### src/rtl/g15_track_pkg.sv
// Shared types and constants for the G-15 style serial command track.
package g15_track_pkg;

    localparam int unsigned G15_WORD_BITS = 29;

    typedef enum logic [1:0] {TM_RECIRC, TM_ADD, TM_LOAD, TM_CLEAR} track_mode_t;

    // Controls held constant for one word, captured at bit 0.
    typedef struct packed {
        track_mode_t mode;
        logic        alt;
        logic        cin;
    } word_ctl_t;

    function automatic logic maj3(input logic a, input logic b, input logic c);
        return (a & b) | (a & c) | (b & c);
    endfunction

endpackage

### src/rtl/track_shift_reg.sv
// Serial shift register forming the recirculating track storage.
module track_shift_reg #(
    parameter int unsigned N = 29
) (
    input  logic i_clk,
    input  logic i_rst,
    input  logic i_din,
    output logic o_dout
);

    logic [N-1:0] r_sr;

    generate
        if (N == 1) begin : g_single
            always_ff @(posedge i_clk) begin
                if (i_rst) begin
                    r_sr <= '0;
                end else begin
                    r_sr <= i_din;
                end
            end
        end else begin : g_chain
            always_ff @(posedge i_clk) begin
                if (i_rst) begin
                    r_sr <= '0;
                end else begin
                    r_sr <= {r_sr[N-2:0], i_din};
                end
            end
        end
    endgenerate

    assign o_dout = r_sr[N-1];

endmodule

### src/rtl/cmd_track_adder.sv
// Bit-serial command track with a windowed serial adder, overflow capture and
// load/recirculate/clear modes.
module cmd_track_adder
    import g15_track_pkg::*;
#(
    parameter int unsigned WORD_BITS  = G15_WORD_BITS,
    parameter int unsigned DEPTH      = 1,
    parameter int unsigned LO_BIT     = 2,
    parameter int unsigned HI_BIT     = 28,
    parameter int unsigned ALT_HI_BIT = 21
) (
    input  logic                         CLOCK,
    input  logic                         rst,
    input  logic                         WORD_SYNC,
    input  logic [1:0]                   mode,
    input  logic                         alt_window,
    input  logic                         addend_in,
    input  logic                         load_in,
    input  logic                         carry_in_en,
    input  logic                         block_top,
    output logic                         dout,
    output logic                         sum_out,
    output logic [$clog2(WORD_BITS)-1:0] bit_time,
    output logic                         in_window,
    output logic                         word_done,
    output logic                         carry_out
);

    localparam int unsigned BW = $clog2(WORD_BITS);
    localparam int unsigned TRACK_LEN = WORD_BITS * DEPTH;
    localparam logic [BW-1:0] LAST_BIT = BW'(WORD_BITS - 1);
    localparam logic [BW-1:0] LO_IDX = BW'(LO_BIT);
    localparam logic [BW-1:0] HI_IDX = BW'(HI_BIT);
    localparam logic [BW-1:0] ALT_HI_IDX = BW'(ALT_HI_BIT);

    generate
        if (!((LO_BIT < ALT_HI_BIT) && (ALT_HI_BIT <= HI_BIT) && (HI_BIT < WORD_BITS) &&
              (DEPTH >= 1))) begin : g_bad_params
            $fatal(1, "cmd_track_adder: illegal window/depth parameters");
        end
    endgenerate

    logic [BW-1:0] r_bit_cnt;
    logic [BW-1:0] w_bit_time;
    logic [BW-1:0] w_bit_next;
    word_ctl_t     r_ctl;
    word_ctl_t     w_ctl;
    logic          r_carry;
    logic          r_carry_out;
    logic          w_first;
    logic          w_last;
    logic [BW-1:0] w_top;
    logic          w_win;
    logic          w_adding;
    logic          w_carry_prev;
    logic          w_carry_in;
    logic          w_carry_next;
    logic          w_sum_add;
    logic          w_sum;
    logic          w_dout;

    always_comb begin
        w_bit_time = WORD_SYNC ? '0 : r_bit_cnt;
        w_first    = (w_bit_time == '0);
        w_last     = (w_bit_time == LAST_BIT);
        w_bit_next = w_last ? '0 : w_bit_time + BW'(1);

        // Bit 0 acts on the live controls so the whole word uses one setting.
        w_ctl = r_ctl;
        if (w_first) begin
            w_ctl.mode = track_mode_t'(mode);
            w_ctl.alt  = alt_window;
            w_ctl.cin  = carry_in_en;
        end

        w_top = w_ctl.alt ? ALT_HI_IDX : HI_IDX;
        w_win = (w_bit_time >= LO_IDX) && (w_bit_time <= w_top);
    end

    always_comb begin
        w_adding     = (w_ctl.mode == TM_ADD) && w_win;
        w_carry_prev = w_first ? 1'b0 : r_carry;
        w_carry_in   = (w_bit_time == LO_IDX) ? w_ctl.cin : w_carry_prev;
        w_sum_add    = w_dout ^ addend_in ^ w_carry_in;
        // Past the window top the carry is held so it can be reported at word end.
        w_carry_next = w_adding ? maj3(w_dout, addend_in, w_carry_in) : w_carry_prev;

        w_sum = w_dout;
        unique case (w_ctl.mode)
            TM_RECIRC: w_sum = w_dout;
            TM_ADD:    w_sum = w_adding ? w_sum_add : w_dout;
            TM_LOAD:   w_sum = load_in;
            TM_CLEAR:  w_sum = 1'b0;
        endcase
        if (w_last && block_top) begin
            w_sum = 1'b0;
        end
    end

    always_ff @(posedge CLOCK) begin
        if (rst) begin
            r_bit_cnt   <= '0;
            r_ctl       <= '{mode: TM_RECIRC, alt: 1'b0, cin: 1'b0};
            r_carry     <= 1'b0;
            r_carry_out <= 1'b0;
        end else begin
            r_bit_cnt <= w_bit_next;
            r_ctl     <= w_ctl;
            r_carry   <= w_carry_next;
            if (w_last) begin
                r_carry_out <= (w_ctl.mode == TM_ADD) && w_carry_next;
            end
        end
    end

    track_shift_reg #(
        .N(TRACK_LEN)
    ) u_track (
        .i_clk (CLOCK),
        .i_rst (rst),
        .i_din (w_sum),
        .o_dout(w_dout)
    );

    assign dout      = w_dout;
    assign sum_out   = w_sum;
    assign bit_time  = w_bit_time;
    assign in_window = w_win;
    assign word_done = w_last;
    assign carry_out = r_carry_out;

endmodule
### config.mk
export PLATFORM = ihp-sg13g2
export DESIGN_NAME = cmd_track_adder
export DESIGN_NICKNAME = d
export VERILOG_FILES = /design/src/rtl/g15_track_pkg.sv /design/src/rtl/track_shift_reg.sv /design/src/rtl/cmd_track_adder.sv
export SDC_FILE = /design/constraint.sdc
export NUM_CORES = 1
export LEC_CHECK = 0
export BUFFER_PORTS_ARGS = -buffer_cell sg13g2_buf_2
export CORE_MARGIN = 20
export CORE_UTILIZATION = 40
export DETAILED_ROUTE_END_ITERATION = 6
export PLACE_DENSITY = 0.61
export SETUP_SLACK_MARGIN = 0.05
export SYNTH_ARGS = -nofsm -noshare
export SYNTH_HDL_FRONTEND = slang
export SYNTH_SLANG_ARGS = --single-unit
### constraint.sdc
create_clock -name CLOCK -period 1.5 [get_ports CLOCK]
set_input_delay 0.15 -clock CLOCK [delete_from_list [all_inputs] [get_ports CLOCK]]
set_output_delay 0.15 -clock CLOCK [all_outputs]
set_load 0.01 [all_outputs]
==> out/qor.txt, run 1 <==
simple-gate area share of the yosys netlist = 22.03%
Worst EP arrival = 1290 ps
DR vias = 1,152
first-pass GRT wire length = 6832 um
Hold Path Sink = u_track.r_sr[5]
period utilisation layout = 96.06%
grt total ovfl = 0
Final Util = 51.94%
Hold-fix buffers, CTS = 0
Final nets = 240
row cnt = 22
GP Congestion = 0.4755
Synth top cells by count = dfrbpq_1, nor2b_1, nand2_1
Hold WC Path Type = in2reg
antenna violations before repair = 0
largest family of logic cells by synthesized area = simple AND/OR/NAND/NOR gates
Syn. warnings = 1
setup slack, reg-to-reg = 80 ps
Initial Utilization = 41.84%
total leakage power = 230.7 nW
status = completed
DP Wirelength = 3246 um
Tot Pwr = 0.001995 W
minimum clock period = 1441 ps
layout cell share with drive strength beyond 1 = 18.42%
Avg WL per Cell = 19.25 um
Cells after Synth = 145
synth top area cells = dfrbpq_1, nor2b_1, mux2_1, nand2_1, nand2b_1
Worst Path Buf+Inv = 3
hold-critical path depth = 2
Crit Path Class = reg2out
Slew Limit Headroom = 92.63%
clock buffer depth = 2
most used cell, CP = buf_2
maximum vdd drop = 0.003031 V
XOR/XNOR Fraction of Synth Area = 2.414%
tap cells = 0
DRT antenna net count = 0
Hold Fails Final Rpt = 0
Critical-path top delay cell = dfrbpq_2
crit-path max cell delay = 210 ps
Avg Cell Area, Syn = 20.73 um2
Max-Cap Viols = 0
delay-heaviest family, CP = compound AO/OA/AOI/OAI gates
CTS tree = built
Synth top area share = 65.18%
final setup fails = 0
number of synthesized register bits = 40
core box area = 7185 um2
critical path endpoint category = primary output
Die Y = 126.7 um
Num CTS Buffers = 9
DRT iter0 DRCs = 53
# port buffers = 19
Setup Skew = 3.342 ps
count leader, synth = dfrbpq_1
Sum Neg Setup Slack = 0 ps
reg2reg path depth = 12
CP required = 1350 ps
Final Max Slew Viols = 0
CP startpoint kind = register
largest fanout on the critical path = 4
multiplexer share of the synthesized area = 3.742%
RR Startpoint = r_bit_cnt[4]
CTS clk-pin slew, worst paths = 40 ps
Fmax achieved = 694.0 MHz
vias in the first global route = 1,154
Cell variety after synth = 28
drt first pass iters = 4
Vias/cell = 5.053
Clock Tree Root = buf_4
largest net degree at the start of global routing = 9
clock latency on the worst-skew pair = 220 ps
Slew @ Worst Pin = 184.7 ps
diodes inserted = 0
Sink Count = 40
Syn-to-layout area delta = 24.14%
post-synth top area cell = dfrbpq_1
H-tree levels = 3
compound-gate portion of the synthesized area = 3.983%
hold path startpoint = rst
Boundary Pins = 20
RSZ-0062 raised after global routing = yes
crit path cell chain = buf_8 -> nor3_2 -> or2_1 -> a221oi_1 -> buf_2 -> a21oi_1 -> o21ai_1 -> nand2_1 -> buf_2
Mapped Area = 3006 um2
die width = 126.7 um
Seq/Total Area, Yosys = 65.18%
max-fanout violation count = 0
final wirelength = 4389 um
PD cells = 534.5 nW/um2
Most used DFF post-synth = dfrbpq_1
die area = 16,050 um2
Residual DRC = 0
GR Util All Layers = 4.041%
r2r endpoint = u_track.r_sr[0]
report_power, final:
| part | total, W | switching, W | internal [W] |
|---|---|---|---|
| sequential | 0.00146 | 0.00000606 | 0.00146 |
| combinational | 0.0000902 | 0.0000490 | 0.0000412 |
| clock | 0.000443 | 0.000223 | 0.000220 |
per-stage QoR:
stage,area [um2],setup WS [ps],std cells,hold slack [ps]
6_report,3732,59.10,228,88.36
5_1_grt,3732,-15.87,228,82.22
4_1_cts,3716,45.14,226,83.50
3_5_place_dp,3467,176.3,206,251.1
3_3_place_gp,3467,208.3,206,249.4
2_1_floorplan,3290,281.9,184,246.4
per-layer routing:
metal   GRT usage [%]  wire (um)  share of wire [%]
Metal5              0          0                  0
Metal4              0         79                1.8
Metal3          6.130       1920                 44
Metal2          10.61       2389                 54
final cells by class:
cell class,instances,area (um2)
inverter,2,10.89
timing repair buffer,41,353.8
clock buffer,9,130.6
tie,40,290.3
fill,420,3453
sequential,40,1969
multi-input combinational,96,978.0
sequential cells by signal (all words and copies together), names as in the netlist:
register	count
r_ctl	4
r_bit_cnt	5
r_carry	1
u_track.r_sr	29
carry_out	1
cell usage in the layout, fill, tap and decap left out:
cell type | Yosys | final
nand3b_1 | 2 | 2
a221oi_1 | 1 | 1
nor3_2 | 1 | 1
buf_1 | 4 | 18
xnor2_1 | 2 | 2
tiehi | 1 | 40
nand3_1 | 1 | 1
and3_1 | 1 | 1
and2_1 | 1 | 1
buf_2 | 1 | 22
buf_4 | 0 | 9
nor2b_1 | 37 | 37
nor2_1 | 6 | 6
nor3_1 | 3 | 3
mux2_2 | 2 | 2
nor4_2 | 0 | 1
mux2_1 | 4 | 4
and4_1 | 1 | 1
a21oi_1 | 6 | 6
or2_1 | 2 | 2
dfrbpq_1 | 40 | 35
buf_8 | 1 | 1
xor2_1 | 3 | 3
a21oi_2 | 1 | 1
inv_1 | 2 | 2
nand2_1 | 9 | 9
nand2b_1 | 7 | 7
dfrbpq_2 | 0 | 5
nand4_1 | 1 | 1
o21ai_1 | 4 | 4
worst max path at each step:
| stage | to | cells after the start | slack [ps] | start |
|---|---|---|---|---|
| 2_1_floorplan | carry_out | 6 | 280 | r_bit_cnt[4] |
| 3_3_place_gp | sum_out | 7 | 210 | r_bit_cnt[0] |
| 3_5_place_dp | sum_out | 7 | 180 | r_bit_cnt[0] |
| 4_1_cts | sum_out | 7 | 50 | r_bit_cnt[4] |
| 5_1_grt | sum_out | 7 | -20 | r_bit_cnt[3] |
| 6_report | sum_out | 9 | 60 | r_bit_cnt[4] |
worst register-to-register path: stages (launching register included):
cell,delay [ps]
dfrbpq_2,210
buf_8,80
nor3_2,40
or2_1,110
a221oi_1,150
buf_2,130
and3_1,120
o21ai_1,80
buf_1,80
buf_1,60
buf_1,60
buf_1,70
a21oi_1,100
cells by family after synthesis:
group | after synthesis
and+or+nand+nor | 73
DFF | 40
AOI/OAI and AO/OA | 12
buffers and inverters | 8
muxes | 6
xor gates and xnor gates | 5
other | 1
timing repair:
item,4_1_cts,5_1_grt
resized for setup,5,1
endpoints found under the setup margin,1,2
setup buffers,11,2
pin swaps,3,5
No activity file was read; power rests on OpenSTA's default activity.
==> inputs of run 2 (changes only) <==
--- a/config.mk
+++ b/config.mk
@@ -6,10 +6,9 @@
 export NUM_CORES = 1
 export LEC_CHECK = 0
 export BUFFER_PORTS_ARGS = -buffer_cell sg13g2_buf_2
-export CORE_MARGIN = 20
-export CORE_UTILIZATION = 40
+export CORE_UTILIZATION = 56
 export DETAILED_ROUTE_END_ITERATION = 6
-export PLACE_DENSITY = 0.61
+export PLACE_DENSITY = 0.81
 export SETUP_SLACK_MARGIN = 0.05
 export SYNTH_ARGS = -nofsm -noshare
 export SYNTH_HDL_FRONTEND = slang
==> out/qor.txt, run 2 (synthesized netlist as in run 1, its figures left out) <==
H-tree levels = 3 (unchanged)
sw power = 0.0002684 W (was 0.0002779 W)
delay-heaviest family, CP = simple AND/OR/NAND/NOR gates (was compound AO/OA/AOI/OAI gates)
combinational share of power = 4.4% (was 4.5%)
most frequent cells in the layout = tiehi, nor2b_1, dfrbpq_1, buf_2, buf_1 (unchanged)
DR vias = 1,152 (unchanged)
die area = 11,720 um2 (was 16,050 um2)
period utilisation layout = 97.43% (was 96.06%)
power share of the clock group = 21.9% (was 22.2%)
largest fanout on the critical path = 4 (unchanged)
Setup Skew = 8.299 ps (was 3.342 ps)
max reg flops = 29 (unchanged)
Clock Tree Root = buf_4 (unchanged)
Sum Neg Setup Slack = 0 ps (unchanged)
Final Max Slew Viols = 0 (unchanged)
largest net degree at the start of global routing = 9 (unchanged)
crit-path max cell delay = 210 ps (about the same)
CP startpoint kind = register (unchanged)
vias in the first global route = 1,189 (was 1,154)
largest registers = u_track.r_sr x29, r_bit_cnt x5, r_ctl x4 (unchanged)
Avg WL per Cell = 19.32 um (was 19.25 um)
drt first pass iters = 4 (unchanged)
Slew @ Worst Pin = 166.9 ps (was 184.7 ps)
Critical-path top delay cell = dfrbpq_2 (unchanged)
Int Pwr = 0.001714 W (was 0.001717 W)
Max-Cap Viols = 0 (unchanged)
max-fanout violation count = 0 (unchanged)
Slew Limit Headroom = 93.34% (was 92.63%)
Net Sw Frac = 13.54% (was 13.93%)
GR Util All Layers = 5.423% (was 4.041%)
Initial Utilization = 57.38% (was 41.84%)
total leakage power = 115.3 nW (was 230.7 nW)
Die Y = 108.3 um (was 126.7 um)
area of the multi-input gates = 978.0 um2 (unchanged)
DRT iter0 DRCs = 44 (was 53)
CP required = 1350 ps (about the same)
placed insts = 205 (was 206)
Hold Fails Final Rpt = 0 (unchanged)
Residual DRC = 0 (unchanged)
Worst Path Buf+Inv = 1 (was 3)
# port buffers = 19 (unchanged)
DRT antenna net count = 0 (unchanged)
maximum vdd drop = 0.003377 V (was 0.003031 V)
setup slack, reg-to-reg = 250 ps (was 80 ps)
Vias/cell = 5.120 (was 5.053)
Worst EP arrival = 1310 ps (was 1290 ps)
Tot Pwr = 0.001983 W (was 0.001995 W)
Num CTS Buffers = 9 (unchanged)
PD cells = 537.0 nW/um2 (was 534.5 nW/um2)
minimum clock period = 1461 ps (was 1441 ps)
row cnt = 19 (was 22)
first-pass GRT wire length = 7113 um (was 6832 um)
final wirelength = 4347 um (was 4389 um)
sequential share of power = 73.7% (was 73.3%)
Fmax achieved = 684.2 MHz (was 694.0 MHz)
GP Congestion = 0.4754 (was 0.4755)
diodes inserted = 0 (unchanged)
antenna violations before repair = 0 (unchanged)
most common cell after layout, fill and taps aside = tiehi (unchanged)
clock latency on the worst-skew pair = 220 ps (about the same)
Biggest register = u_track.r_sr (unchanged)
grt total ovfl = 0 (unchanged)
final setup fails = 0 (unchanged)
CTS tree = built (unchanged)
layout cell share with drive strength beyond 1 = 17.78% (was 18.42%)
RSZ-0062 raised after global routing = yes (unchanged)
Final Non-Filler Cells = 225 (was 228)
die width = 108.3 um (was 126.7 um)
tap cells = 0 (unchanged)
core box area = 5240 um2 (was 7185 um2)
Crit Path Class = reg2out (unchanged)
Hold WC Path Type = in2reg (unchanged)
clock buffer depth = 2 (unchanged)
Syn-to-layout area delta = 22.81% (was 24.14%)
critical path endpoint category = primary output (unchanged)
crit path cell chain = nor4_2 -> mux2_1 -> xnor2_1 -> and3_1 -> o21ai_1 -> nand2_1 -> buf_2 (was buf_8 -> nor3_2 -> or2_1 -> a221oi_1 -> buf_2 -> a21oi_1 -> o21ai_1 -> nand2_1 -> buf_2)
CTS clk-pin slew, worst paths = 50 ps (was 40 ps)
status = completed (unchanged)
Boundary Pins = 20 (unchanged)
Final nets = 237 (was 240)
fillcell total = 239 (was 420)
sequential cell area = 1967 um2 (was 1969 um2)
Sink Count = 40 (unchanged)
DP Wirelength = 3189 um (was 3246 um)
-- run 2: area by class of cell --
type / instances / share of cell area, %
sequential: 40 / 53.27
inverter: 2 / 0.2948
clock buffer: 9 / 3.538
multi-input combinational: 96 / 26.49
timing repair buffer: 38 / 8.550
tie: 40 / 7.862
-- run 2: layer usage --
layer	track usage (%)	wire, um	up-vias
Metal5	0	0	-
Metal1	-	-	627
Metal2	14.96	2387	484
Metal4	0	209	0
Metal3	7.729	1749	41
-- run 2: power groups by stage --
stage	combinational, W	sequential, W	clock [W]
2_1_floorplan	0.0000577	0.00148	0
3_3_place_gp	0.0000784	0.00148	0
3_5_place_dp	0.0000802	0.00148	0
4_1_cts	0.0000850	0.00146	0.000444
5_1_grt	0.0000969	0.00146	0.000488
6_report	0.0000869	0.00146	0.000434
-- run 2: stage by stage --
step / hold slack, ps / setup slack, ps / instance area [um2] / utilization [%]
floorplan: 246.4 / 281.9 / 3290 / -
global placement: 247.6 / 225.6 / 3460 / 66.03
detailed placement: 251.8 / 169.2 / 3460 / 66.03
CTS: 106.9 / 69.37 / 3660 / 69.84
global route: 103.1 / -75.24 / 3692 / 70.46
finish: 107.9 / 38.51 / 3692 / 70.46
-- run 2: final timing paths --
| path | from | end | depth (start not counted) |
|---|---|---|---|
| setup / recovery | r_bit_cnt[4] | sum_out | 7 |
| hold reg to reg | u_track.r_sr[4] | u_track.r_sr[5] | 1 |
| setup reg to reg | r_bit_cnt[4] | carry_out | 8 |
| hold / removal | rst | u_track.r_sr[25] | 2 |
-- run 2: what timing repair did --
item,4_1_cts,5_1_grt
setup endpoints to repair,1,1
hold buffers,0,0
setup buffers,7,4
endpoints found under the hold margin,0,0
gates resized for setup,4,1
pin swaps,1,5
==> inputs of run 3 (changes only) <==
--- a/config.mk
+++ b/config.mk
@@ -5,8 +5,11 @@
 export SDC_FILE = /design/constraint.sdc
 export NUM_CORES = 1
 export LEC_CHECK = 0
+export ABC_AREA = 1
 export BUFFER_PORTS_ARGS = -buffer_cell sg13g2_buf_2
-export CORE_UTILIZATION = 56
+export CELL_PAD_IN_SITES_DETAIL_PLACEMENT = 1
+export CELL_PAD_IN_SITES_GLOBAL_PLACEMENT = 2
+export CORE_UTILIZATION = 39
 export DETAILED_ROUTE_END_ITERATION = 6
 export PLACE_DENSITY = 0.81
 export SETUP_SLACK_MARGIN = 0.05
==> out/qor.txt, run 3 <==
Syn. warnings = 1 (unchanged)
DRT antenna net count = 0 (unchanged)
maximum vdd drop = 0.004865 V (was 0.003377 V)
power share of the clock group = 22.2% (was 21.9%)
max reg flops = 29 (unchanged)
post-synth top area cell = dfrbpq_1 (unchanged)
CP startpoint kind = register (unchanged)
Final Non-Filler Cells = 259 (was 225)
DR vias = 1,293 (was 1,152)
Crit Path Class = reg2out (unchanged)
Hold-fix buffers, CTS = 0 (unchanged)
row cnt = 23 (was 19)
number of synthesized register bits = 40 (unchanged)
Vias/cell = 4.992 (was 5.120)
total leakage power = 225.8 nW (was 115.3 nW)
DRT iter0 DRCs = 19 (was 44)
count leader, synth = dfrbpq_1 (unchanged)
clock latency on the worst-skew pair = 220 ps (about the same)
Num CTS Buffers = 9 (unchanged)
Synth top cells by count = dfrbpq_1, nor2b_1, inv_1 (was dfrbpq_1, nor2b_1, nand2_1)
Net Sw Frac = 14.51% (was 13.54%)
CP required = 1350 ps (about the same)
Post-Place Worst Slack = -38.64 ps (was 169.2 ps)
sequential share of power = 72.6% (was 73.7%)
RSZ-0062 raised after global routing = yes (unchanged)
clock buffer depth = 2 (unchanged)
most common cell after layout, fill and taps aside = tiehi (unchanged)
max-fanout violation count = 0 (unchanged)
# port buffers = 19 (unchanged)
die area = 15,310 um2 (was 11,720 um2)
final worst slack = -312.9 ps (was 38.51 ps)
reg2reg path depth = 16 (was 8)
synth top area cells = dfrbpq_1, nor2b_1, nand2_1, nor2_1, nand3_1 (was dfrbpq_1, nor2b_1, mux2_1, nand2_1, nand2b_1)
CTS clk-pin slew, worst paths = 50 ps (about the same)
Initial Utilization = 39.98% (was 57.38%)
drt first pass iters = 4 (unchanged)
hold-critical path depth = 2 (unchanged)
Setup Skew = 7.644 ps (was 8.299 ps)
Worst EP arrival = 1660 ps (was 1310 ps)
final setup fails = 5 (was 0)
H-tree levels = 3 (unchanged)
Syn-to-layout area delta = 25.47% (was 22.81%)
Int Pwr = 0.001721 W (was 0.001714 W)
antenna violations before repair = 0 (unchanged)
fillcell total = 548 (was 239)
Seq/Total Area, Yosys = 63.83% (was 65.18%)
WHS = 104.6 ps (was 107.9 ps)
Biggest register = u_track.r_sr (unchanged)
die width = 123.7 um (was 108.3 um)
tap cells = 0 (unchanged)
Slew Limit Headroom = 87.56% (was 93.34%)
CTS tree = built (unchanged)
layout cell share with drive strength beyond 1 = 18.92% (was 17.78%)
largest registers = u_track.r_sr x29, r_bit_cnt x5, r_ctl x4 (unchanged)
violated checks = setup timing
Avg Cell Area, Syn = 18.38 um2 (was 20.73 um2)
placed insts = 233 (was 205)
Most used DFF post-synth = dfrbpq_1 (unchanged)
area of the multi-input gates = 945.3 um2 (was 978.0 um2)
status = finished with violations (was completed)
critical path endpoint category = primary output (unchanged)
sequential cell area = 1961 um2 (was 1967 um2)
GR Util All Layers = 4.893% (was 5.423%)
Final Max Slew Viols = 0 (unchanged)
minimum clock period = 1813 ps (was 1461 ps)
Die Y = 123.7 um (was 108.3 um)
diodes inserted = 0 (unchanged)
Boundary Pins = 20 (unchanged)
Cell variety after synth = 26 (was 28)
DP Wirelength = 3691 um (was 3189 um)
Mapped Area = 3070 um2 (was 3006 um2)
Cells after Synth = 167 (was 145)
most frequent cells in the layout = tiehi, dfrbpq_1, nor2b_1, buf_1, buf_2 (was tiehi, nor2b_1, dfrbpq_1, buf_2, buf_1)
sw power = 0.0002921 W (was 0.0002684 W)
PD cells = 522.6 nW/um2 (was 537.0 nW/um2)
Max-Cap Viols = 0 (unchanged)
final wirelength = 5064 um (was 4347 um)
combinational share of power = 5.2% (was 4.4%)
Synth top area share = 63.83% (was 65.18%)
first-pass GRT wire length = 8287 um (was 7113 um)
Hold WC Path Type = in2reg (unchanged)
Final nets = 271 (was 237)
grt total ovfl = 0 (unchanged)
GP Congestion = 0.4735 (was 0.4754)
Slew @ Worst Pin = 312.0 ps (was 166.9 ps)
Sink Count = 40 (unchanged)
Hold Fails Final Rpt = 0 (unchanged)
Fmax achieved = 551.6 MHz (was 684.2 MHz)
core box area = 7679 um2 (was 5240 um2)
period utilisation layout = 120.9% (was 97.43%)
vias in the first global route = 1,399 (was 1,189)
Clock Tree Root = buf_4 (unchanged)
Avg WL per Cell = 19.55 um (was 19.32 um)
largest net degree at the start of global routing = 9 (unchanged)
largest fanout on the critical path = 6 (was 4)
Tot Pwr = 0.002013 W (was 0.001983 W)
Residual DRC = 0 (unchanged)
-- run 3: cell types whose count changed after synthesis, moves of 3 or more --
cell / delta
nand2_1: +5
nand2b_1: -3
nand2_2: +8
nor2b_1: -8
xor2_1: -3
mux2_1: -4
nand3_1: +9
inv_1: +13
nor2_1: +7
-- run 3: cell type report --
type	instances	area share [%]
timing repair buffer	49	10.74
clock buffer	9	3.391
sequential	40	50.92
multi-input combinational	103	24.54
tie	40	7.537
inverter	18	2.873
-- run 3: cell families (layout without fill, tap and decap cells) --
kind of cell	Yosys count	after routing	synth area share, %
buf+inv	23	76	5.260
flops	40	40	63.83
simple gates	92	92	27.13
other cells	1	40	0.2364
compound gates	11	11	3.546
-- run 3: critical path: stages, from the launching register on --
cell and delay (ps):
dfrbpq_2 190, o21ai_1 120, nand4_1 130, buf_4 130, nand2_2 50, nand3_1 90
nand2_1 60, nand2_2 60, nand2_2 40, nand3_1 120, nor2b_2 90, nand3_1 100
nand2_1 60, nand2_2 50, nand2_2 40, inv_2 40, buf_8 70
-- run 3: final timing paths --
check | startpoint | to | slack (ps)
worst max register to register | r_bit_cnt[4] | carry_out | -110
worst min-delay path | rst | u_track.r_sr[22] | 100
worst min register to register | u_track.r_sr[9] | u_track.r_sr[10] | 260
worst max-delay path | r_bit_cnt[4] | sum_out | -310
-- run 3: through the flow --
stage / instance area, um2 / utilization [%] / setup TNS [ps]
after floorplan: 3353 / - / 0
after global placement: 3576 / 46.57 / 0
after detailed placement: 3576 / 46.57 / -38.64
after CTS: 3845 / 50.07 / -784.9
after global routing: 3852 / 50.17 / -1480
final: 3852 / 50.17 / -680.9
-- run 3: per-layer routing --
layer / global-route usage (%) / wire (um) / share of wire [%] / vias up
Metal5: 0 / 12 / 0.24 / -
Metal4: 0 / 31 / 0.61 / 2
Metal3: 7.365 / 2022 / 40 / 10
Metal2: 12.95 / 2996 / 59 / 582
Metal1: - / - / - / 699
-- run 3: power by group through the flow --
stage / registers [W] / logic [W] / clock network, W
after detailed placement: 0.00148 / 0.0000917 / 0
final: 0.00146 / 0.000105 / 0.000447
after floorplan: 0.00148 / 0.0000638 / 0
after global placement: 0.00148 / 0.0000909 / 0
after global routing: 0.00146 / 0.000118 / 0.000514
after CTS: 0.00146 / 0.000102 / 0.000464
-- run 3: timing repair --
| action | 4_1_cts | 5_1_grt |
|---|---|---|
| setup buffers | 17 | 4 |
| endpoints found under the setup margin | 1 | 5 |
| gates resized for setup | 1 | 3 |
| pin swaps | 7 | 8 |
